===== src/rtl/ad_pkg.sv =====
`default_nettype none
// ============================================================================
//  Module   : ad_pkg
//  Purpose  : Shared constants and FSM encoding for the AD7276-class reader
//  Revision : 1.0  initial release
// ============================================================================
package ad_pkg;

    // One conversion frame: 2 leading zeros, 12 data bits, 2 trailing zeros
    localparam int AD_FRAME_BITS = 16;
    localparam int AD_DATA_W     = 12;
    localparam int AD_LEAD_ZEROS = 2;

    // Bit counter has to reach AD_FRAME_BITS itself, hence the +1
    localparam int AD_BIT_CNT_W  = $clog2(AD_FRAME_BITS + 1);

    typedef enum logic [1:0] {
        S_IDLE  = 2'd0,
        S_SETUP = 2'd1,
        S_SHIFT = 2'd2,
        S_QUIET = 2'd3
    } ad_state_t;

endpackage : ad_pkg
`default_nettype wire


===== src/rtl/ad_sclk_gen.sv =====
`default_nettype none
// ============================================================================
//  Module   : ad_sclk_gen
//  Purpose  : SCLK generator for one 16-bit ADC frame. A CLK_DIV phase
//             counter toggles sclk; rise/fall are one-cycle ticks that mark
//             the clk_sys edge driving sclk 0->1 / ending a high phase.
//             sclk is forced low by start and parks high when not running.
//  Revision : 1.0  initial release
// ============================================================================
module ad_sclk_gen
    import ad_pkg::*;
#(
    parameter int CLK_DIV = 4
) (
    input  logic clk_sys,
    input  logic rst_n,
    input  logic start,   // edge that enters the shift phase: drive sclk low
    input  logic run,     // FSM currently in the shift phase
    output logic sclk,
    output logic rise,    // this edge drives sclk 0->1 (sample point)
    output logic fall,    // this edge ends a high phase
    output logic last     // all AD_FRAME_BITS rising edges already issued
);

    localparam int                      DIV_W    = $clog2(CLK_DIV);
    localparam logic [DIV_W-1:0]        DIV_LAST = DIV_W'(CLK_DIV - 1);
    localparam logic [AD_BIT_CNT_W-1:0] BITS_ALL = AD_BIT_CNT_W'(AD_FRAME_BITS);

    logic [DIV_W-1:0]        div_cnt;
    logic [AD_BIT_CNT_W-1:0] bit_cnt;
    logic                    wrap;

    assign wrap = run && (div_cnt == DIV_LAST);
    assign rise = wrap && !sclk;
    assign fall = wrap &&  sclk;
    assign last = (bit_cnt == BITS_ALL);

    // Half-period counter, sclk toggle and rising-edge count; after the final
    // high phase sclk is left high so the frame ends with sclk idle.
    always_ff @(posedge clk_sys or negedge rst_n) begin
        if (!rst_n) begin
            sclk    <= 1'b1;
            div_cnt <= '0;
            bit_cnt <= '0;
        end else if (start) begin
            sclk    <= 1'b0;
            div_cnt <= '0;
            bit_cnt <= '0;
        end else if (!run) begin
            sclk    <= 1'b1;
            div_cnt <= '0;
            bit_cnt <= '0;
        end else if (wrap) begin
            div_cnt <= '0;
            if (!sclk) begin
                sclk    <= 1'b1;
                bit_cnt <= bit_cnt + AD_BIT_CNT_W'(1);
            end else if (!last) begin
                sclk    <= 1'b0;
            end
        end else begin
            div_cnt <= div_cnt + DIV_W'(1);
        end
    end

endmodule : ad_sclk_gen
`default_nettype wire


===== src/rtl/ad_rd.sv =====
`default_nettype none
// ============================================================================
//  Module   : ad_rd
//  Purpose  : Serial reader for one AD7276-class 12-bit ADC channel. Paces
//             conversions from SAMPLE_PERIOD, runs one 16-clock frame per
//             trigger, strobes ad_vld with the captured sample and counts
//             triggers that arrive while a frame is still busy.
//  Config   : AD_TEST_PATTERN_EN - ad_data carries a per-frame ramp
//             (0,1,2,...) instead of the shifted sdata value.
//  Revision : 1.0  initial release
// ============================================================================
module ad_rd
    import ad_pkg::*;
#(
    parameter int CLK_DIV       = 4,
    parameter int SAMPLE_PERIOD = 200,
    parameter int QUIET         = 8
) (
    input  logic                 clk_sys,
    input  logic                 rst_n,
    input  logic                 enable,
    input  logic                 sdata,
    output logic                 cs_n,
    output logic                 sclk,
    output logic [AD_DATA_W-1:0] ad_data,
    output logic                 ad_vld,
    output logic                 ad_busy,
    output logic [7:0]           ad_miss
);

    localparam int                TRIG_W     = $clog2(SAMPLE_PERIOD + 1);
    localparam int                PH_MAX     = (CLK_DIV > QUIET) ? CLK_DIV : QUIET;
    localparam int                PH_W       = $clog2(PH_MAX + 1);
    localparam logic [TRIG_W-1:0] TRIG_LAST  = TRIG_W'(SAMPLE_PERIOD - 1);
    localparam logic [PH_W-1:0]   SETUP_LAST = PH_W'(CLK_DIV - 1);
    localparam logic [PH_W-1:0]   QUIET_LAST = PH_W'(QUIET - 1);
    // MSB of the data field inside the frame shift register
    localparam int                DATA_MSB   = AD_FRAME_BITS - AD_LEAD_ZEROS - 1;

    ad_state_t                state;
    ad_state_t                state_nxt;
    logic [TRIG_W-1:0]        trig_cnt;
    logic                     trig;
    logic [PH_W-1:0]          ph_cnt;
    logic [AD_FRAME_BITS-1:0] shift_reg;
    logic [AD_DATA_W-1:0]     sample_word;
    logic                     sclk_rise;
    logic                     sclk_fall;
    logic                     sclk_last;
    logic                     frame_done;
    logic                     cs_n_nxt;
    logic                     busy_nxt;
    logic                     shift_start;
    logic                     shift_run;
    logic                     miss_hit;

    assign trig       = enable && (trig_cnt == TRIG_LAST);
    assign frame_done = sclk_fall && sclk_last;

    // Sample-period counter: held at 0 while disabled, wraps with a trigger
    always_ff @(posedge clk_sys or negedge rst_n) begin
        if (!rst_n) begin
            trig_cnt <= '0;
        end else if (!enable || trig) begin
            trig_cnt <= '0;
        end else begin
            trig_cnt <= trig_cnt + TRIG_W'(1);
        end
    end

    // FSM state register
    always_ff @(posedge clk_sys or negedge rst_n) begin
        if (!rst_n) begin
            state <= S_IDLE;
        end else begin
            state <= state_nxt;
        end
    end

    // FSM next-state logic; a trigger outside S_IDLE never alters the frame
    always_comb begin
        state_nxt = state;
        case (state)
            S_IDLE:  if (trig)                 state_nxt = S_SETUP;
            S_SETUP: if (ph_cnt == SETUP_LAST) state_nxt = S_SHIFT;
            S_SHIFT: if (frame_done)           state_nxt = S_QUIET;
            S_QUIET: if (ph_cnt == QUIET_LAST) state_nxt = S_IDLE;
            default:                           state_nxt = S_IDLE;
        endcase
    end

    // FSM outputs; pin-level values are computed from the next state so the
    // pins themselves can be plain flops
    always_comb begin
        cs_n_nxt    = !((state_nxt == S_SETUP) || (state_nxt == S_SHIFT));
        busy_nxt    = (state_nxt != S_IDLE);
        shift_start = (state == S_SETUP) && (state_nxt == S_SHIFT);
        shift_run   = (state == S_SHIFT);
        miss_hit    = trig && (state != S_IDLE);
    end

    // Cycle counter for the setup and quiet phases, cleared on state change
    always_ff @(posedge clk_sys or negedge rst_n) begin
        if (!rst_n) begin
            ph_cnt <= '0;
        end else if (state_nxt != state) begin
            ph_cnt <= '0;
        end else if ((state == S_SETUP) || (state == S_QUIET)) begin
            ph_cnt <= ph_cnt + PH_W'(1);
        end else begin
            ph_cnt <= '0;
        end
    end

    ad_sclk_gen #(
        .CLK_DIV (CLK_DIV)
    ) u_sclk_gen (
        .clk_sys (clk_sys),
        .rst_n   (rst_n),
        .start   (shift_start),
        .run     (shift_run),
        .sclk    (sclk),
        .rise    (sclk_rise),
        .fall    (sclk_fall),
        .last    (sclk_last)
    );

    // Frame shift register, MSB first, loaded on each sclk rising edge
    always_ff @(posedge clk_sys or negedge rst_n) begin
        if (!rst_n) begin
            shift_reg <= '0;
        end else if (sclk_rise) begin
            shift_reg <= {shift_reg[AD_FRAME_BITS-2:0], sdata};
        end
    end

`ifdef AD_TEST_PATTERN_EN
    logic [AD_DATA_W-1:0] pattern;
    logic                 unused_frame_bits;

    // Ramp source: advances once per completed frame, wraps naturally
    always_ff @(posedge clk_sys or negedge rst_n) begin
        if (!rst_n) begin
            pattern <= '0;
        end else if (frame_done) begin
            pattern <= pattern + AD_DATA_W'(1);
        end
    end

    assign sample_word       = pattern;
    // The serial capture still runs so pin timing is identical; its content
    // is simply not used in this build.
    assign unused_frame_bits = ^shift_reg;
`else
    logic unused_frame_bits;

    assign sample_word       = shift_reg[DATA_MSB -: AD_DATA_W];
    // Leading and trailing zero bits are dropped without being checked
    assign unused_frame_bits = ^{shift_reg[AD_FRAME_BITS-1 -: AD_LEAD_ZEROS],
                                 shift_reg[AD_LEAD_ZEROS-1:0]};
`endif

    // Sample capture and valid strobe, coincident with cs_n returning high
    always_ff @(posedge clk_sys or negedge rst_n) begin
        if (!rst_n) begin
            ad_data <= '0;
            ad_vld  <= 1'b0;
        end else begin
            ad_vld <= frame_done;
            if (frame_done) begin
                ad_data <= sample_word;
            end
        end
    end

    // Registered chip select and busy flag
    always_ff @(posedge clk_sys or negedge rst_n) begin
        if (!rst_n) begin
            cs_n    <= 1'b1;
            ad_busy <= 1'b0;
        end else begin
            cs_n    <= cs_n_nxt;
            ad_busy <= busy_nxt;
        end
    end

    // Saturating count of triggers dropped because a frame was in progress
    always_ff @(posedge clk_sys or negedge rst_n) begin
        if (!rst_n) begin
            ad_miss <= '0;
        end else if (miss_hit && (ad_miss != 8'hFF)) begin
            ad_miss <= ad_miss + 8'd1;
        end
    end

endmodule : ad_rd
`default_nettype wire


===== config.mk =====
export PLATFORM = asap7
export DESIGN_NAME = ad_rd
export DESIGN_NICKNAME = d
export VERILOG_FILES = /design/src/rtl/ad_pkg.sv /design/src/rtl/ad_sclk_gen.sv /design/src/rtl/ad_rd.sv
export SDC_FILE = /design/constraint.sdc
export NUM_CORES = 1
export LEC_CHECK = 0
export BUFFER_PORTS_ARGS = -buffer_cell BUFx2_ASAP7_75t_R
export CORE_MARGIN = 1
export CORE_UTILIZATION = 55
export CORNER = TC
export CTS_CLUSTER_DIAMETER = 8
export CTS_CLUSTER_SIZE = 14
export DETAILED_ROUTE_END_ITERATION = 10
export GPL_ROUTABILITY_DRIVEN = 0
export GPL_TIMING_DRIVEN = 0
export PLACE_DENSITY = 0.75
export SKIP_CTS_REPAIR_TIMING = 1
export SLEW_MARGIN = 20
export SYNTH_ARGS = -nofsm -noshare
export SYNTH_HDL_FRONTEND = slang
export SYNTH_SLANG_ARGS = --single-unit

===== constraint.sdc =====
# times in ps, capacitances in fF
create_clock -name clk_sys -period 730 [get_ports clk_sys]
set_input_delay 36.5 -clock clk_sys [delete_from_list [all_inputs] [get_ports clk_sys]]
set_output_delay 36.5 -clock clk_sys [all_outputs]
set_load 2 [all_outputs]

==> impl_results.md, run 1 <==
* Critical path data arrival time at 335 ps
* Initial Utilization at 56.7%
* Sink Count at a little under 60
* First-pass GRT wire length at 1000 µm
* Power density cells at roughly 2700 nW/µm²
* Die height at 10.6 µm
* Fill cells at about 360
* Crit path required time at 786 ps
* Critical Path Fanout Max at 6
* Gr ovfl total at 0
* Yosys warns at 1
* Status: finished, final reports clean
* Vias/cell at 5.96
* Root Driver: BUFx2
* Synth async-reset ratio at between 90% and 100%
* Final antenna-violating net count at 0
* Row count at 31
* Post-synthesis cell area at a little over 40 µm²
* # H-tree levels at 3
* DR iter-0 viols at 20
* Ant diodes at 0
* Final HPWL DP at 428 µm
* Final wirelength at 600 µm
* WL M2 at around 240 µm
* Min-delay worst type: in2reg
* Inserted Clock Buffers at 9
* Dominant cell type by count on the critical path: OR3x1
* Die W at 10.6 µm
* CTS tree: built
* Endpoints failing setup at 0
* Period utilization at a little under two fifths
* VDD IR-drop max at 678 µV
* Critical path's largest stage delay at 84 ps
* Max-Cap Viols at 0
* Rel. slew slack at about four fifths
* Clock skew at 5.66 ps
* Yosys cell types at 30
* # IOs at 28
* Vias in the first global route at between 2000 and 2500
* Core area at 71.4 µm²
* CP delay by family, top: simple AND/OR/NAND/NOR gates
* Total Negative Setup Slacks at 0 ps
* Critical path, cell by cell: OR2x2, OR5x1, OR3x1, OR3x1, AND2x4
* Largest register FFs at 14
* Unrepaired setup endpoints after global routing: no
* Fin. Hold Viols at 0
* Tightest Pin Transition at 62.4 ps
* Clk Latency, worst-skew pair at 61 ps
* Slowest-stage cell, CP: DFFASRHQNx1
* Worst-path clk slew at 30 ps
* Final nets at 361
* Slew Limit Fails at 0
* Post-Syn Instances at 253
* Period minus WS final at 279 ps
* Pleak at about 40 nW
* Wirelength per Cell at 1.42 µm
* WP buf/inv at 0
* M4 routed WL at roughly 43 µm
* Hold path start: sdata
* Layout area overhead at 22.1%
* Die area at 112 µm²
* Layout cell share with drive strength beyond 1 at 34.0%
* Clock buffer depth at 2
* Fmax at 3590 MHz
* Sequential area share after synthesis at 55.2%
* Ys flop type: DFFASRHQNx1
* Syn avg cell area at between 0.15 and 0.2 µm²
* R2r startpoint: trig_cnt[0]
* DRC at 0
* Hold Worst Slack at between 10 and 15 ps
* Crit Path Class: reg2reg
* Routed via count at 2529
* M3 wire len at 302 µm
* Critical Path Start: trig_cnt[0]
* Worst setup EP type: register
* Seq cells post-synth at 59
* Drt pass-1 iters at 3
* Largest net degree at the start of global routing at 60
* Number of I/O port buffers at 27
* CP Launch Type: register
* GRT Util Overall at approximately 6.9%
[final timing paths]
kind	slack, ps	to	cells after the start
hold / removal	11	shift_reg[0]	3
max in group asynchronous	631	ph_cnt[3]	6
setup / recovery	451	ad_miss[6]	5
hold reg to reg	57	shift_reg[1]	1
setup reg to reg	451	ad_miss[6]	5
min in group asynchronous	14	ad_data[5]	4
[metal layers]
layer	global-route usage [%]	part of all wire, %	vias to the layer above
M1	-	-	973
M2	14.9	40	1447
M3	14.3	50	90
M4	2.37	7.2	19
M5	2.32	2.7	0
M6	0	0	0
M7	0	0	-
[cells by family (layout without fill, tap and decap cells)]
kind of cell | after synthesis | after routing | share of synthesized area [%]
buf+inv | 37 | 88 | 5.11
flops | 59 | 59 | 55.2
simple gates | 104 | 104 | 24.3
xor+xnor | 10 | 10 | 4.10
compound gates | 42 | 42 | 11.2
other cells | 1 | 59 | 0.108
[cell type report]
class,instances,area (µm²),area share (%)
plain buffers,7,0.685,1.38
clock buffers,14,1.52,3.06
clock inverters,2,0.160,0.324
inverters,30,1.39,2.80
multi-input cells,156,16.0,32.4
flip-flops and latches,59,22.4,45.2
well taps,62,1.81,3.65
tie cells,59,2.58,5.22
repair buffers,35,2.95,5.95
[synthesized netlist by cell type (2+ instances only)]
library cell	instances	area (µm²)
AND2x2	20	1.75
AND2x4	4	0.583
AND3x1	13	1.14
AND4x1	3	0.306
AND4x2	3	0.350
AO21x1	3	0.262
AOI21x1	15	1.75
BUFx2	3	0.219
BUFx3	2	0.175
BUFx6f	2	0.292
DFFASRHQNx1	59	22.4
INVx1	26	1.14
INVx2	3	0.175
NAND2x1	27	2.36
NOR2x1	7	0.612
OA211x2	2	0.233
OA21x2	19	1.94
OAI21x1	3	0.350
OR2x2	5	0.437
OR3x1	13	1.14
OR4x1	3	0.306
OR5x1	3	0.350
XNOR2x1	4	0.700
XNOR2x2	2	0.321
XOR2x2	4	0.642
[where the power goes]
| part | total, W | switching, W | internal (W) | leakage, nW |
|---|---|---|---|---|
| clock | 0.0000709 | 0.0000345 | 0.0000364 | 2.02 |
| combinational | 0.00000723 | 0.00000484 | 0.00000235 | 29.5 |
| sequential | 0.0000567 | 0.000000661 | 0.0000560 | 8.84 |
[tightest hold or removal path, delay by kind of cell]
family / cells / cell delay, ps
buffers and inverters: 2 / 32
AOI/OAI and AO/OA: 1 / 21
[placed cells by master, fill, tap and decap left out, drive strengths merged]
cell type / n
XOR2: 4
OAI21: 3
OR4: 3
AO21: 3
NAND2: 27
OR2: 5
NOR2: 7
OA21: 19
XNOR2: 6
OR5: 3
OA211: 2
OR3: 13
BUF: 56
AND4: 6
TIEHI: 59
AND5: 2
DFFASRHQN: 59
INV: 32
AND2: 24
AND3: 14
AOI21: 15
[stage by stage]
stage / cell area [µm²] / cells / utilization (%) / setup slack [ps] / power (W)
final: 49.5 / 424 / 69.3 / 451 / 0.000135
after global routing: 49.5 / 424 / 69.3 / 446 / 0.000139
after CTS: 48.5 / 416 / 67.9 / 452 / 0.000134
after detailed placement: 46.8 / 400 / 65.6 / 453 / 0.0000645
after global placement: 46.8 / 400 / 65.6 / 454 / 0.0000644
after floorplan: 43.1 / 311 / - / 461 / 0.0000621
Power figures use the tool's default switching activity.
==> run 2: changes to the inputs <==
- CORE_UTILIZATION: 55 -> 53
- PLACE_DENSITY: 0.75 -> 0.76
- clock period: 730 -> 250 ps (I/O delays scaled with it)
==> impl_results.md, run 2 (same netlist as run 1, synthesis figures left out) <==
* Status: finished with violations
* Dpl cell area at 46.9 µm²
* Unrepaired setup endpoints after global routing: yes
* Rel. slew slack at between 50% and 60%
* Critical path, cell by cell: OR2x2, OR5x1, OR3x1, OR3x1, AND2x4
* # H-tree levels at 3
* VDD IR-drop max at 2050 µV
* Total power draw at 0.000389 W
* Die height at 10.7 µm
* Critical Path Fanout Max at 5
* Clk Latency, worst-skew pair at approximately 61 ps
* R2r setup slk at -18 ps
* GRT Util Overall at 6.97%
* Largest register FFs at 14
* Vias in the first global route at 2322
* Worst setup EP type: register
* Crit path required time at between 300 and 400 ps
* Root Driver: BUFx2
* Placed Cells at 402
* Cell area after layout at around 53 µm²
* Pre-CTS setup slack at -22.1 ps
* # IOs at 28
* Fin. Hold Viols at 0
* Final nets at 402
* Inserted Clock Buffers at 9
* Hold Worst Slack at 5.61 ps
* Clock skew at 5.05 ps
* Finished Layout Cells at 467
* Critical path's largest stage delay at 79 ps
* Period utilization at 107%
* Final HPWL DP at between 400 and 500 µm
* Crit Path Class: reg2reg
* Hold path start: sdata
* Row count at 32
* M4 routed WL at 60 µm
* Largest net degree at the start of global routing at 60
* Final antenna-violating net count at 0
* DRC at 0
* Final wirelength at 674 µm
* WHS Endpoint: shift_reg[0]
* Layout cell share with drive strength beyond 1 at 40.9%
* Fmax at about 3700 MHz
* Number of I/O port buffers at 27
* Commonest cells after routing, fill and taps aside: DFFASRHQNx1, TIEHIx1, BUFx2, BUFx3, NAND2x1
* Failing checks: negative setup slack
* Initial Utilization at 53.9%
* Max-Cap Viols at 0
* Pleak at 49.3 nW
* Worst R2R Path Depth at 5
* CTS tree: built
* Layout area overhead at 31.5%
* Wirelength per Cell at 1.44 µm
* Hold path depth at 4
* Tightest Pin Transition at 155 ps
* Power density cells at 7310 nW/µm²
* Ant diodes at 0
* Core area at roughly 75 µm²
* Die W at 10.7 µm
* Sink Count at ~60
* Die area at 115 µm²
* Dominant cell type by count on the critical path: OR3x1
* Slowest-stage cell, CP: DFFASRHQNx1
* Endpoints failing setup at 11
* RR Endpoint: ad_miss[6]
* Drt pass-1 iters at 3
* DR iter-0 viols at 55
* Period minus WS final at 268 ps
* Vias/cell at 5.86
* Routed via count at 2737
* Slew Limit Fails at 0
* Critical path data arrival time at 326 ps
* Min-delay worst type: in2reg
* Worst-path clk slew at 27 ps
* Clock buffer depth at 2
* CP Launch Type: register
* M3 wire len at 346 µm
* R2r startpoint: trig_cnt[1]
* First-pass GRT wire length at 1010 µm
* Gr ovfl total at 0
* Final WS setup at -18.4 ps
* WL M2 at 242 µm
## run 2: changes by cell type in the layout (fill, tap and decap cells not counted), sizes merged
cell  before  now
BUF       56   99
INV       32   30
## run 2: metrics by stage
step	setup TNS, ps	util (%)
4_1_cts	-419	64.6
3_3_place_gp	-278	62.5
2_1_floorplan	-34.2	-
6_report	-110	70.9
3_5_place_dp	-275	62.5
5_1_grt	-155	70.9
## run 2: layout make-up
class | count | area (µm²)
tie | 59 | 2.58
clock buffer | 16 | 1.63
buffer | 7 | 1.06
tap | 64 | 1.87
inverter | 30 | 1.43
sequential | 59 | 22.4
fill | 369 | 21.8
multi-input combinational | 156 | 16.1
timing repair buffer | 76 | 6.21
## run 2: worst max-delay path by stage
stage	from	slack (ps)	cells after the start	endpoint
after floorplan	trig_cnt[0]	-11	5	ad_miss[3]
after global placement	trig_cnt[0]	-21	5	ad_miss[3]
after detailed placement	trig_cnt[0]	-22	5	ad_miss[3]
after CTS	u_sclk_gen.bit_cnt[0]	-22	5	ph_cnt[2]
after global routing	trig_cnt[1]	-22	5	ad_miss[6]
final	trig_cnt[1]	-18	5	ad_miss[6]
## run 2: report_power, final
part | switching [W] | leakage, nW | internal, W
clock | 0.0000949 | 1.91 | 0.000107
combinational | 0.0000150 | 38.6 | 0.00000663
sequential | 0.00000179 | 8.84 | 0.000164
total | 0.000112 | 49.3 | 0.000278
## run 2: critical path, delay by kind of cell, from the launching register on
kind	cells	cell delay [ps]
flip-flops	1	79
AND/OR/NAND/NOR	5	186
## run 2: metal layers
layer | global-route usage, % | vias to the layer above | share of wire, %
M1 | - | 1052 | -
M2 | 15.5 | 1530 | 36
M3 | 13.3 | 126 | 51
M4 | 2.40 | 29 | 8.9
M5 | 3.32 | 0 | 3.7
M6 | 0 | 0 | 0
M7 | 0 | - | 0
